===== config.mk =====
export PLATFORM = asap7
export DESIGN_NAME = mem_port_arbiter_flat
export DESIGN_NICKNAME = d
export VERILOG_FILES = /design/src/rtl/mem_port_arbiter_if.sv /design/src/rtl/mem_port_arbiter.sv /design/src/flat_wrapper.sv
export SDC_FILE = /design/constraint.sdc
export NUM_CORES = 1
export LEC_CHECK = 0
export BUFFER_PORTS_ARGS = -buffer_cell BUFx2_ASAP7_75t_R
export CAP_MARGIN = 20
export CORE_AREA = 1 1 10.5 10.7
export CORNER = BC
export DETAILED_ROUTE_END_ITERATION = 8
export DIE_AREA = 0 0 11.5 11.7
export PLACE_DENSITY_LB_ADDON = 0.2
export SYNTH_ARGS = -nofsm -noshare
export SYNTH_HDL_FRONTEND = slang
export SYNTH_SLANG_ARGS = --single-unit

===== constraint.sdc =====
# times in ps, capacitances in fF
create_clock -name clk -period 520 [get_ports clk]
set_input_delay 104 -clock clk [delete_from_list [all_inputs] [get_ports clk]]
set_output_delay 104 -clock clk [all_outputs]
set_load 1 [all_outputs]

===== src/rtl/mem_port_arbiter_if.sv =====
// Bus bundle between the arbiter and its surroundings: the IF fetch port,
// the MEM load/store port, the single-port RAM and the VGA pixel write port.
// The slave modport is the arbiter's view. The master modport is the view of
// everything around it: both requesters plus the RAM and VGA blocks.
interface mem_port_arbiter_if #(
  parameter int ADDR_W = 32,
  parameter int DATA_W = 32
);

  // Fetch port.
  logic              if_req;
  logic [ADDR_W-1:0] if_addr;
  logic              if_gnt;
  logic              if_rvalid;
  logic [DATA_W-1:0] if_rdata;

  // Load/store port.
  logic              d_req;
  logic              d_we;
  logic [ADDR_W-1:0] d_addr;
  logic [DATA_W-1:0] d_wdata;
  logic              d_gnt;
  logic              d_rvalid;
  logic [DATA_W-1:0] d_rdata;

  // Single-port RAM.
  logic              mem_en;
  logic              mem_we;
  logic [ADDR_W-1:0] mem_addr;
  logic [DATA_W-1:0] mem_wdata;
  logic [DATA_W-1:0] mem_rdata;

  // VGA pixel write port.
  logic              vga_we;
  logic [ADDR_W-1:0] vga_addr;
  logic [DATA_W-1:0] vga_wdata;

  modport slave (
    input  if_req, if_addr,
    output if_gnt, if_rvalid, if_rdata,
    input  d_req, d_we, d_addr, d_wdata,
    output d_gnt, d_rvalid, d_rdata,
    output mem_en, mem_we, mem_addr, mem_wdata,
    input  mem_rdata,
    output vga_we, vga_addr, vga_wdata
  );

  modport master (
    output if_req, if_addr,
    input  if_gnt, if_rvalid, if_rdata,
    output d_req, d_we, d_addr, d_wdata,
    input  d_gnt, d_rvalid, d_rdata,
    input  mem_en, mem_we, mem_addr, mem_wdata,
    output mem_rdata,
    input  vga_we, vga_addr, vga_wdata
  );

endinterface


===== src/rtl/mem_port_arbiter.sv =====
// Shares one single-port instruction/data RAM between the fetch port and the
// load/store port. It also steers data accesses whose address bits [29:28]
// equal 2'b01 to the VGA pixel write port.
//
// Arbitration:
//   - The RAM takes one access per cycle, and grants go out combinationally
//     in the request cycle.
//   - Data normally wins, because it belongs to the older instruction.
//   - A fetch that has been refused STARVE_LIMIT cycles in a row wins the next
//     RAM conflict.
//   - VGA traffic never uses the RAM slot, so a VGA access and a fetch can be
//     granted in the same cycle.
//
// Read returns:
//   - Every granted read pushes a return tag into an RD_LATENCY-deep shift
//     register.
//   - The tag at the tail marks which port the returning RAM data belongs to.
//   - A VGA load carries a zero-data flag and returns 0 instead of RAM data.
//   - A fetch and a VGA load granted together return in the same cycle. For
//     that reason one tag slot holds a fetch lane and a data lane.
module mem_port_arbiter #(
  parameter int ADDR_W       = 32,
  parameter int DATA_W       = 32,
  parameter int RD_LATENCY   = 1,   // 1..4
  parameter int STARVE_LIMIT = 4    // 1..15
) (
  input  logic                clk,
  input  logic                rst,
  mem_port_arbiter_if.slave   bus
);

  // Owner of the RAM slot in the current cycle.
  typedef enum logic [1:0] {
    WIN_NONE,
    WIN_FETCH,
    WIN_DATA
  } ram_win_e;

  // One pipeline slot: a fetch lane and a data lane. d_zero marks a VGA load,
  // which returns 0 instead of RAM data.
  typedef struct packed {
    logic if_valid;
    logic d_valid;
    logic d_zero;
  } ret_tag_t;

  localparam logic [1:0] VGA_REGION = 2'b01;
  localparam logic [3:0] STARVE_MAX = 4'(STARVE_LIMIT);

  // Region decode and request split.
  logic d_is_vga;
  logic d_vga_req;
  logic d_ram_req;

  // Arbitration state and results.
  logic [3:0] starve_cnt;
  logic       starve_full;
  ram_win_e   ram_win;
  logic       if_gnt;
  logic       d_gnt;

  // Return-tag pipeline.
  ret_tag_t tag_in;
  ret_tag_t tag_tail;
  ret_tag_t tag_pipe [RD_LATENCY];

  // RAM address taken from the winning port.
  logic [ADDR_W-1:0] ram_addr;

  assign d_is_vga    = (bus.d_addr[29:28] == VGA_REGION);
  assign d_vga_req   = bus.d_req && d_is_vga;
  assign d_ram_req   = bus.d_req && !d_is_vga;
  assign starve_full = (starve_cnt == STARVE_MAX);

  // Pick the owner of this cycle's RAM slot. Nothing is granted during reset.
  // NOTE: every variable written in an always_comb gets a default first, so
  // no path leaves it unassigned and no latch is inferred.
  always_comb begin
    ram_win = WIN_NONE;
    if (!rst) begin
      if (d_ram_req && bus.if_req) begin
        ram_win = starve_full ? WIN_FETCH : WIN_DATA;
      end else if (d_ram_req) begin
        ram_win = WIN_DATA;
      end else if (bus.if_req) begin
        ram_win = WIN_FETCH;
      end
    end
  end

  // Grant the ports. A VGA access is accepted at once because it needs no RAM slot.
  always_comb begin
    if_gnt = (ram_win == WIN_FETCH);
    d_gnt  = (ram_win == WIN_DATA) || (!rst && d_vga_req);
  end

  // Drive the RAM and VGA strobes. Every output is held at 0 during reset.
  always_comb begin
    ram_addr = '0;
    if (ram_win == WIN_DATA) begin
      ram_addr = bus.d_addr;
    end else if (ram_win == WIN_FETCH) begin
      ram_addr = bus.if_addr;
    end

    bus.if_gnt    = if_gnt;
    bus.d_gnt     = d_gnt;
    bus.mem_en    = (ram_win != WIN_NONE);
    bus.mem_we    = (ram_win == WIN_DATA) && bus.d_we;
    bus.mem_addr  = ram_addr;
    bus.mem_wdata = rst ? '0 : bus.d_wdata;
    bus.vga_we    = !rst && d_vga_req && bus.d_we;
    bus.vga_addr  = rst ? '0 : bus.d_addr;
    bus.vga_wdata = rst ? '0 : bus.d_wdata;
  end

  // Count consecutive refused fetch cycles, saturating at STARVE_LIMIT.
  // NOTE: sequential state is written with <= so every flop samples values
  // from before the edge, no matter what order the statements come in.
  always_ff @(posedge clk) begin
    if (rst) begin
      starve_cnt <= '0;
    end else if (bus.if_req && !if_gnt) begin
      if (!starve_full) begin
        starve_cnt <= starve_cnt + 4'd1;
      end
    end else begin
      starve_cnt <= '0;
    end
  end

  // Build the tag for reads granted this cycle. Stores push nothing.
  always_comb begin
    tag_in          = '0;
    tag_in.if_valid = if_gnt;
    tag_in.d_valid  = d_gnt && !bus.d_we;
    tag_in.d_zero   = d_gnt && !bus.d_we && d_is_vga;
  end

  // Shift the tags toward the tail.
  // NOTE: this is a small flop array rather than a RAM, so it is reset.
  // Reset drops the tags of reads issued before it, and they never return.
  always_ff @(posedge clk) begin
    if (rst) begin
      for (int i = 0; i < RD_LATENCY; i++) begin
        tag_pipe[i] <= '0;
      end
    end else begin
      tag_pipe[0] <= tag_in;
      for (int i = 1; i < RD_LATENCY; i++) begin
        tag_pipe[i] <= tag_pipe[i-1];
      end
    end
  end

  assign tag_tail = tag_pipe[RD_LATENCY-1];

  // Send the returning data to its owner. Data reads as 0 whenever valid is low.
  always_comb begin
    bus.if_rvalid = !rst && tag_tail.if_valid;
    bus.d_rvalid  = !rst && tag_tail.d_valid;
    bus.if_rdata  = bus.if_rvalid ? bus.mem_rdata : '0;
    bus.d_rdata   = (bus.d_rvalid && !tag_tail.d_zero) ? bus.mem_rdata : '0;
  end

endmodule


===== src/flat_wrapper.sv =====
// flat-port wrapper written by rule: the top's interface ports become plain ports
module mem_port_arbiter_flat 
#(
  parameter int ADDR_W       = 32,
  parameter int DATA_W       = 32,
  parameter int RD_LATENCY   = 1,          
  parameter int STARVE_LIMIT = 4            
)
  (clk, rst, bus_if_req, bus_if_addr, bus_if_gnt, bus_if_rvalid, bus_if_rdata, bus_d_req, bus_d_we, bus_d_addr, bus_d_wdata, bus_d_gnt, bus_d_rvalid, bus_d_rdata, bus_mem_en, bus_mem_we, bus_mem_addr, bus_mem_wdata, bus_mem_rdata, bus_vga_we, bus_vga_addr, bus_vga_wdata);
  mem_port_arbiter_if #(.ADDR_W(ADDR_W), .DATA_W(DATA_W)) bus_i ();
  input  logic clk;
  input  logic rst;
  input wire logic [$bits(bus_i.if_req)-1:0] bus_if_req;
  input wire logic [$bits(bus_i.if_addr)-1:0] bus_if_addr;
  output wire logic [$bits(bus_i.if_gnt)-1:0] bus_if_gnt;
  output wire logic [$bits(bus_i.if_rvalid)-1:0] bus_if_rvalid;
  output wire logic [$bits(bus_i.if_rdata)-1:0] bus_if_rdata;
  input wire logic [$bits(bus_i.d_req)-1:0] bus_d_req;
  input wire logic [$bits(bus_i.d_we)-1:0] bus_d_we;
  input wire logic [$bits(bus_i.d_addr)-1:0] bus_d_addr;
  input wire logic [$bits(bus_i.d_wdata)-1:0] bus_d_wdata;
  output wire logic [$bits(bus_i.d_gnt)-1:0] bus_d_gnt;
  output wire logic [$bits(bus_i.d_rvalid)-1:0] bus_d_rvalid;
  output wire logic [$bits(bus_i.d_rdata)-1:0] bus_d_rdata;
  output wire logic [$bits(bus_i.mem_en)-1:0] bus_mem_en;
  output wire logic [$bits(bus_i.mem_we)-1:0] bus_mem_we;
  output wire logic [$bits(bus_i.mem_addr)-1:0] bus_mem_addr;
  output wire logic [$bits(bus_i.mem_wdata)-1:0] bus_mem_wdata;
  input wire logic [$bits(bus_i.mem_rdata)-1:0] bus_mem_rdata;
  output wire logic [$bits(bus_i.vga_we)-1:0] bus_vga_we;
  output wire logic [$bits(bus_i.vga_addr)-1:0] bus_vga_addr;
  output wire logic [$bits(bus_i.vga_wdata)-1:0] bus_vga_wdata;
  assign bus_i.if_req = bus_if_req;
  assign bus_i.if_addr = bus_if_addr;
  assign bus_if_gnt = bus_i.if_gnt;
  assign bus_if_rvalid = bus_i.if_rvalid;
  assign bus_if_rdata = bus_i.if_rdata;
  assign bus_i.d_req = bus_d_req;
  assign bus_i.d_we = bus_d_we;
  assign bus_i.d_addr = bus_d_addr;
  assign bus_i.d_wdata = bus_d_wdata;
  assign bus_d_gnt = bus_i.d_gnt;
  assign bus_d_rvalid = bus_i.d_rvalid;
  assign bus_d_rdata = bus_i.d_rdata;
  assign bus_mem_en = bus_i.mem_en;
  assign bus_mem_we = bus_i.mem_we;
  assign bus_mem_addr = bus_i.mem_addr;
  assign bus_mem_wdata = bus_i.mem_wdata;
  assign bus_i.mem_rdata = bus_mem_rdata;
  assign bus_vga_we = bus_i.vga_we;
  assign bus_vga_addr = bus_i.vga_addr;
  assign bus_vga_wdata = bus_i.vga_wdata;
  mem_port_arbiter #(.ADDR_W(ADDR_W), .DATA_W(DATA_W), .RD_LATENCY(RD_LATENCY), .STARVE_LIMIT(STARVE_LIMIT)) u_core (.clk(clk), .rst(rst), .bus(bus_i));
endmodule

==> metrics, run 1 <==
run status=complete, no violations; Final nets=672; clock network latency to the later pin of the worst-skew pair=28 ps; synthesis-stage register bit count=7; number of cells produced by synthesis=263; data arrival time of the critical path=275 ps; crit path from=rst; DR DRC count=0; post-synth design cell area=25.7 sq um; number of buffers between clock root and the deepest sink=2; Crit path required time=416 ps; row cnt=35; Final Non-Filler Cells=608; die height=11.7 microns; total via count in the routed design=3804; Synth Area per Inst=0.0976 sq um; count of port buffers added during placement=331; global-route total usage across every layer=0.113; number of global-route vias before repair=3626; area used by multi-input combinational logic=18.5 sq um; fmax=2640 MHz; kind of critical path=input pin to output pin; number of levels the H-tree was split into=1; TNS Setup=0 ps; Final Hold Violating Endpoints=0; MaxCap Viol Count=0; Die Outline Area=135 sq um; max_slew headroom=0.491; number of cells on the worst reg-to-reg path=4; final design instance area without fill=47.6 sq um; root buffer selected by CTS=BUFx2; fin. max-slew vios=0; PwrDens=2830 mW/mm^2; critical register-to-register path startpoint=u_core.starve_cnt[1]; leading cell types in the layout, fill and taps excluded=335 x BUFx2, 99 x AND2x2, 36 x AND3x1; library cells used by synthesis=19; post-CTS repair timing setup buffer count=0; critical path's slowest cell=BUFx3; grt ovf=0; cell types occupying the most area after synthesis=AND2x2 34%, AO33x2 18%, BUFx2 16%; flop2flop setup slack=338 ps; clk slew on worst S/H paths=11 ps; post-detailed-routing wire length=1.35 mm; cell breakdown of the critical path=BUFx2 -> INVx2 -> BUFx3 -> AND2x2 -> AO33x2 -> BUFx2; clock buffer count from CTS=3; die boundary width=11.5 microns; Top Ports=332; synthesis-to-finish area growth=85.2%; final count of negative-setup-slack endpoints=0; period utilisation layout=0.728; HPWL reported at the end of detailed placement=1.15 mm; global-route wire length before repair=1.96 mm; area taken by flip-flops and latches=2.04 sq um; VDD IR max=0.000659 V; clock tree from TritonCTS=built; total leakage power=32.9 nW; area of the core=89.3 sq um; endpoint class of the critical path=output pin; largest net degree at the start of global routing=39; shortest clock period the worst path allows after layout=379 ps; area share of the largest cell type after synthesis=0.337; delay of the slowest cell on the worst path=42 ps; routability congestion estimate from global placement=0.624; min setup slack post-route=141 ps; critical path launch point type=input pin; post-CTS resize count=0; worst setup skew after layout=1.09 ps; Slew @ Worst Pin=163 ps; post-synthesis cell type with the largest combined area=AND2x2; DRT antenna net count=0; unrepaired setup endpoints after global routing=no; number of violations reported at the end of detailed-routing iteration 0=109; sequential area share after synthesis=0.0795; path class of the lowest-slack min-delay path=register to register; routed wire length per instance=2.22 microns; proportion of layout cells with a drive suffix above 1=0.888; destination of the critical timing path=bus_mem_addr[28]; 1st-pass router iterations=5; cell repeated most along the worst path=BUFx2; CTS hold repair buffers=0; number of diodes=0; final hold slack=47.2 ps; dpl cells=604; via density per instance=6.26; RR Endpoint=u_core.tag_pipe[0][1]; largest fanout of any net on the critical path=36; fill count=536; post-synth net total=396; most common cell after layout, fill and taps aside=BUFx2; worst slack, placed=144 ps; effective utilization at floorplan=0.288; Synth Warn #=1; sink count of the clock tree=7; placed cell area=47.3 sq um
==> layout make-up <==
| class | count | area share |
|---|---|---|
| Clock buffer | 4 | 0.00613 |
| Inverter | 9 | 0.00889 |
| Multi-Input combinational cell | 186 | 0.390 |
| Sequential cell | 7 | 0.0429 |
| Tap cell | 70 | 0.0429 |
| Timing Repair Buffer | 332 | 0.509 |
==> state kept, by name, indices dropped and copies added, names as in the netlist <==
| register | flops |
|---|---|
| u_core.tag_pipe | 3 |
| u_core.starve_cnt | 4 |
==> worst max-delay path: cells and delay by family <==
| kind | cells | cell delay, ps |
|---|---|---|
| and+or+nand+nor | 1 | 30 |
| buffers and inverters | 4 | 100 |
| AOI/OAI and AO/OA | 1 | 30 |
==> per-layer routing <==
metal  vias to the layer above  track usage  wire, microns
M3                         426        0.202            551
M5                           0       0.0629            133
M6                           0            0              0
M2                        1766        0.206            394
M4                         159       0.0911            273
M7                           -            0              0
M1                        1453            -              -
==> power by group <==
part	internal, mW	switching, mW	total, mW
Combinational	0.0574	0.0374	0.0948
Clock	0.0101	0.00788	0.0180
Sequential	0.0208	0.000743	0.0216
Total	0.0883	0.0460	0.134
==> worst min-delay path by stage <==
stage	endpoint	slack (ps)	cells past startpoint	from
2_1_floorplan	u_core.starve_cnt[0]	44	1	u_core.starve_cnt[0]
3_3_place_gp	u_core.starve_cnt[0]	46	1	u_core.starve_cnt[0]
3_5_place_dp	u_core.starve_cnt[0]	47	1	u_core.starve_cnt[0]
4_1_cts	u_core.starve_cnt[0]	47	1	u_core.starve_cnt[0]
5_1_grt	u_core.starve_cnt[0]	50	1	u_core.starve_cnt[0]
6_report	u_core.starve_cnt[0]	47	1	u_core.starve_cnt[0]
==> cells by family (layout without fill, tap and decap cells) <==
group	count (synthesis)	in the layout	synth area share
buffers and inverters	70	345	0.198
AND/OR/NAND/NOR	147	147	0.509
flip-flops	7	7	0.0795
AO/OA/AOI/OAI	37	37	0.201
XOR/XNOR	2	2	0.0125
==> through the flow <==
| step | power (mW) | utilization |
|---|---|---|
| after floorplan | 0.0686 | - |
| after global placement | 0.117 | 0.529 |
| after detailed placement | 0.117 | 0.529 |
| after CTS | 0.135 | 0.533 |
| after global routing | 0.140 | 0.533 |
| final | 0.134 | 0.533 |
==> cells in the mapped netlist, drive strengths merged <==
cell,count
AND2,99
BUF,61
AND3,36
AO33,32
INV,9
DFFHQN,7
AND4,6
NOR2,3
AO21,2
OA21,2
OAI21,1
OR2,1
OR3,1
OR5,1
XNOR2,1
XOR2,1
Note: power is estimated with default switching activity, not from simulation.
==> inputs of run 2 (changes only) <==
Settings changed: CORE_AREA 1 1 10.5 10.7 to unset, CORE_UTILIZATION set to 28, DIE_AREA 0 0 11.5 11.7 to unset.
Clock period 520 ps to 310 ps, I/O delays scaled along.
==> metrics, run 2 (synthesized netlist as in run 1, its figures left out) <==
area of the core=89.8 sq um; die height=11.6 microns; internal portion of total power=0.148 mW; Final nets=677; final count of negative-setup-slack endpoints=0; max_slew headroom=0.736; delay of the slowest cell on the worst path=48 ps; global-route total usage across every layer=0.111; proportion of layout cells with a drive suffix above 1=0.890; number of diodes=0; leading cell types in the layout, fill and taps excluded=335 x BUFx2, 99 x AND2x2, 36 x AND3x1; switching power of the nets=0.0760 mW; clk slew on worst S/H paths=11 ps; via density per instance=6.18; Die Outline Area=134 sq um; data arrival time of the critical path=215 ps; sink count of the clock tree=7; TNS Setup=0 ps; number of violations reported at the end of detailed-routing iteration 0=101; Crit path required time=248 ps; 1st-pass router iterations=5; Slew @ Worst Pin=84.4 ps; fill count=521; count of port buffers added during placement=331; HPWL reported at the end of detailed placement=1.16 mm; share of power burned in registers=0.158; clock buffer count from CTS=3; post-detailed-routing wire length=1.33 mm; post-CTS repair timing setup buffer count=0; effective utilization at floorplan=0.286; clock group share of total power=0.130; area taken by flip-flops and latches=2.04 sq um; clock network latency to the later pin of the worst-skew pair=27 ps; MaxCap Viol Count=0; row cnt=35; DRT antenna net count=0; max reg flops=4; worst setup skew after layout=1.20 ps; global-route wire length before repair=1.94 mm; kind of critical path=register to output pin; endpoint class of the critical path=output pin; fmax=3610 MHz; Most flops, register=u_core.starve_cnt; shortest clock period the worst path allows after layout=277 ps; number of levels the H-tree was split into=1; run status=complete, no violations; dpl cells=609; routed wire length per instance=2.17 microns; Final Non-Filler Cells=613; largest fanout of any net on the critical path=34; number of global-route vias before repair=3720; total via count in the routed design=3790; total leakage power=33.4 nW; die boundary width=11.6 microns; unrepaired setup endpoints after global routing=no; cell breakdown of the critical path=INVx2 -> OR5x2 -> BUFx3 -> AO33x2 -> BUFx2; CTS hold repair buffers=0; final design instance area without fill=48.0 sq um; root buffer selected by CTS=BUFx2; number of cells on the worst reg-to-reg path=5; period utilisation layout=0.895; total power after layout=0.224 mW; most common cell after layout, fill and taps aside=BUFx2; final hold slack=47.1 ps; fin. max-slew vios=0; area used by multi-input combinational logic=18.5 sq um; Largest regs=u_core.starve_cnt (4), u_core.tag_pipe (3); DR DRC count=0; Switching Fraction=0.339; cell count of the worst hold path=1; post-layout utilization of the core=0.534; relative contribution of combinational cells to total power=0.712; path class of the lowest-slack min-delay path=register to register; post-CTS resize count=0; critical path's slowest cell=DFFHQNx1; min setup slack post-route=32.7 ps; Top Ports=332; number of buffers between clock root and the deepest sink=2; largest net degree at the start of global routing=44; PwrDens=4670 mW/mm^2; worst slack, placed=42.8 ps; placed cell area=47.7 sq um; critical path launch point type=register; VDD IR max=0.00116 V; synthesis-to-finish area growth=86.9%; routability congestion estimate from global placement=0.585; clock tree from TritonCTS=built; Final Hold Violating Endpoints=0; grt ovf=0
[run 2: cell count changes in the layout (fill, tap and decap cells not counted), sizes merged]
cell	change
BUF	+5
[run 2: worst max-delay path: cells and delay by family (launching register included)]
kind	cells	cell delay, ps
buffers and inverters	3	52
and+or+nand+nor	1	38
AOI/OAI and AO/OA	1	40
DFF	1	48
[run 2: metal layers]
layer	vias up	wire length, microns	global-route usage
M1	1463	-	-
M2	1731	394	0.200
M3	434	537	0.200
M4	162	255	0.0859
M5	0	145	0.0668
M6	0	0	0
M7	-	0	0
[run 2: layout make-up]
class / count / share of cell area
clock buffer: 4 / 0.00608
timing repair buffer: 337 / 0.514
inverter: 9 / 0.00881
multi-input combinational: 186 / 0.386
tap: 70 / 0.0425
sequential: 7 / 0.0425
[run 2: final timing paths]
kind | from | to | slack [ps]
worst min-delay path | u_core.starve_cnt[0] | u_core.starve_cnt[0] | 47
worst max register to register | u_core.starve_cnt[0] | u_core.tag_pipe[0][1] | 135
worst min register to register | u_core.starve_cnt[0] | u_core.starve_cnt[0] | 47
worst max-delay path | u_core.starve_cnt[1] | bus_mem_addr[24] | 33
[run 2: power by group through the flow]
| stage | clock, mW | combinational, mW | sequential [mW] |
|---|---|---|---|
| 5_1_grt | 0.0307 | 0.166 | 0.0355 |
| 3_5_place_dp | 0 | 0.160 | 0.0365 |
| 4_1_cts | 0.0295 | 0.161 | 0.0355 |
| 6_report | 0.0291 | 0.160 | 0.0355 |
| 3_3_place_gp | 0 | 0.160 | 0.0365 |
| 2_1_floorplan | 0 | 0.0786 | 0.0365 |
==> inputs of run 3 (changes only) <==
Settings changed: CORE_MARGIN set to 3.
==> metrics, run 3 (synthesized netlist as in run 1, its figures left out) <==
area used by multi-input combinational logic=18.5 sq um; row cnt=34; Largest regs=u_core.starve_cnt (4), u_core.tag_pipe (3); flop2flop setup slack=133 ps; number of diodes=0; area of the core=87.2 sq um; 1st-pass router iterations=4; combined buffer and inverter count along the critical path=3; post-detailed-routing wire length=2.02 mm; total leakage power=33.6 nW; Final nets=678; max reg flops=4; critical path launch point type=input pin; global-route wire length before repair=2.70 mm; TNS Setup=0 ps; count of port buffers added during placement=331; cell repeated most along the worst path=BUFx2; synthesis-to-finish area growth=87.3%; fill count=506; grt ovf=0; data arrival time of the critical path=221 ps; kind of critical path=input pin to output pin; die height=15.6 microns; clock buffer count from CTS=3; number of global-route vias before repair=3692; clk slew on worst S/H paths=11 ps; period utilisation layout=0.912; unrepaired setup endpoints after global routing=no; critical path's slowest cell=AND2x2; max_slew headroom=0.702; effective utilization at floorplan=0.294; area taken by flip-flops and latches=2.04 sq um; Most flops, register=u_core.starve_cnt; final count of negative-setup-slack endpoints=0; die boundary width=15.6 microns; DRT antenna net count=0; HPWL reported at the end of detailed placement=1.84 mm; number of violations reported at the end of detailed-routing iteration 0=147; CTS hold repair buffers=0; endpoint class of the critical path=output pin; proportion of layout cells with a drive suffix above 1=0.890; MaxCap Viol Count=0; run status=complete, no violations; root buffer selected by CTS=BUFx2; largest fanout of any net on the critical path=38; DR DRC count=0; clock network latency to the later pin of the worst-skew pair=27 ps; Worst path top cell family by delay=buffers and inverters; cell count of the worst hold path=1; leading cell types in the layout, fill and taps excluded=335 x BUFx2, 99 x AND2x2, 36 x AND3x1; Top Ports=332; fmax=3540 MHz; fin. max-slew vios=0; post-layout utilization of the core=0.551; cell breakdown of the critical path=BUFx2 -> INVx2 -> AND2x2 -> AO33x2 -> BUFx2; post-CTS resize count=0; Crit path required time=248 ps; Slew @ Worst Pin=95.2 ps; PwrDens=4760 mW/mm^2; worst setup skew after layout=1.23 ps; number of cells on the worst reg-to-reg path=5; post-CTS repair timing setup buffer count=0; VDD IR max=0.00141 V; final design instance area without fill=48.1 sq um; path class of the lowest-slack min-delay path=register to register; shortest clock period the worst path allows after layout=283 ps; endpoint with the worst hold slack=u_core.starve_cnt[0]; delay of the slowest cell on the worst path=48 ps; total via count in the routed design=3796; via density per instance=6.20; number of levels the H-tree was split into=1; number of buffers between clock root and the deepest sink=2; routed wire length per instance=3.30 microns; sink count of the clock tree=7; most common cell after layout, fill and taps aside=BUFx2; Final Hold Violating Endpoints=0; clock tree from TritonCTS=built; placed cell area=47.8 sq um; largest net degree at the start of global routing=39; Die Outline Area=243 sq um; RR Endpoint=u_core.tag_pipe[0][1]; routability congestion estimate from global placement=0.565; min-delay src=u_core.starve_cnt[0]; global-route total usage across every layer=0.0936; critical register-to-register path startpoint=u_core.starve_cnt[0]
## run 3: cell types whose count changed in the layout (fill, tap and decap cells not counted)
cell / delta
BUFx6f: +1
## run 3: per-layer routing
layer,up-vias,wire length (microns),part of all wire,track usage
M1,1465,-,-,-
M2,1768,521,0.26,0.133
M3,411,712,0.35,0.148
M4,152,527,0.26,0.129
M5,0,256,0.13,0.0656
M6,0,0,0,0
M7,-,0,0,0
## run 3: final cells by class
class	instances	area share
timing repair buffer	338	0.516
multi-input combinational	186	0.386
sequential	7	0.0425
tap	68	0.0412
inverter	9	0.00879
clock buffer	4	0.00606
## run 3: worst max path at each step
stage | start | cells after the start | slack (ps) | end
global placement | rst | 5 | 38 | bus_mem_addr[20]
finish | rst | 5 | 27 | bus_mem_addr[7]
global route | rst | 5 | 23 | bus_mem_addr[25]
floorplan | bus_if_req | 4 | 88 | bus_mem_addr[22]
detailed placement | rst | 5 | 36 | bus_mem_addr[26]
CTS | u_core.starve_cnt[1] | 6 | 35 | bus_d_gnt
## run 3: stage by stage
| stage | hold WS (ps) | total power [mW] | cells | worst slack (ps) |
|---|---|---|---|---|
| 6_report | 47.0 | 0.229 | 612 | 27.2 |
| 5_1_grt | 48.8 | 0.240 | 612 | 23.4 |
| 4_1_cts | 47.0 | 0.232 | 612 | 34.6 |
| 3_5_place_dp | 46.8 | 0.203 | 608 | 35.7 |
| 3_3_place_gp | 46.6 | 0.202 | 608 | 38.2 |
| 2_1_floorplan | 44.4 | 0.115 | 263 | 87.7 |
## run 3: power breakdown
| part | switching [mW] | internal [mW] | total, mW |
|---|---|---|---|
| registers | 0.000516 | 0.0349 | 0.0355 |
| clock network | 0.0126 | 0.0170 | 0.0296 |
| logic | 0.0668 | 0.0969 | 0.164 |
| total | 0.0799 | 0.149 | 0.229 |
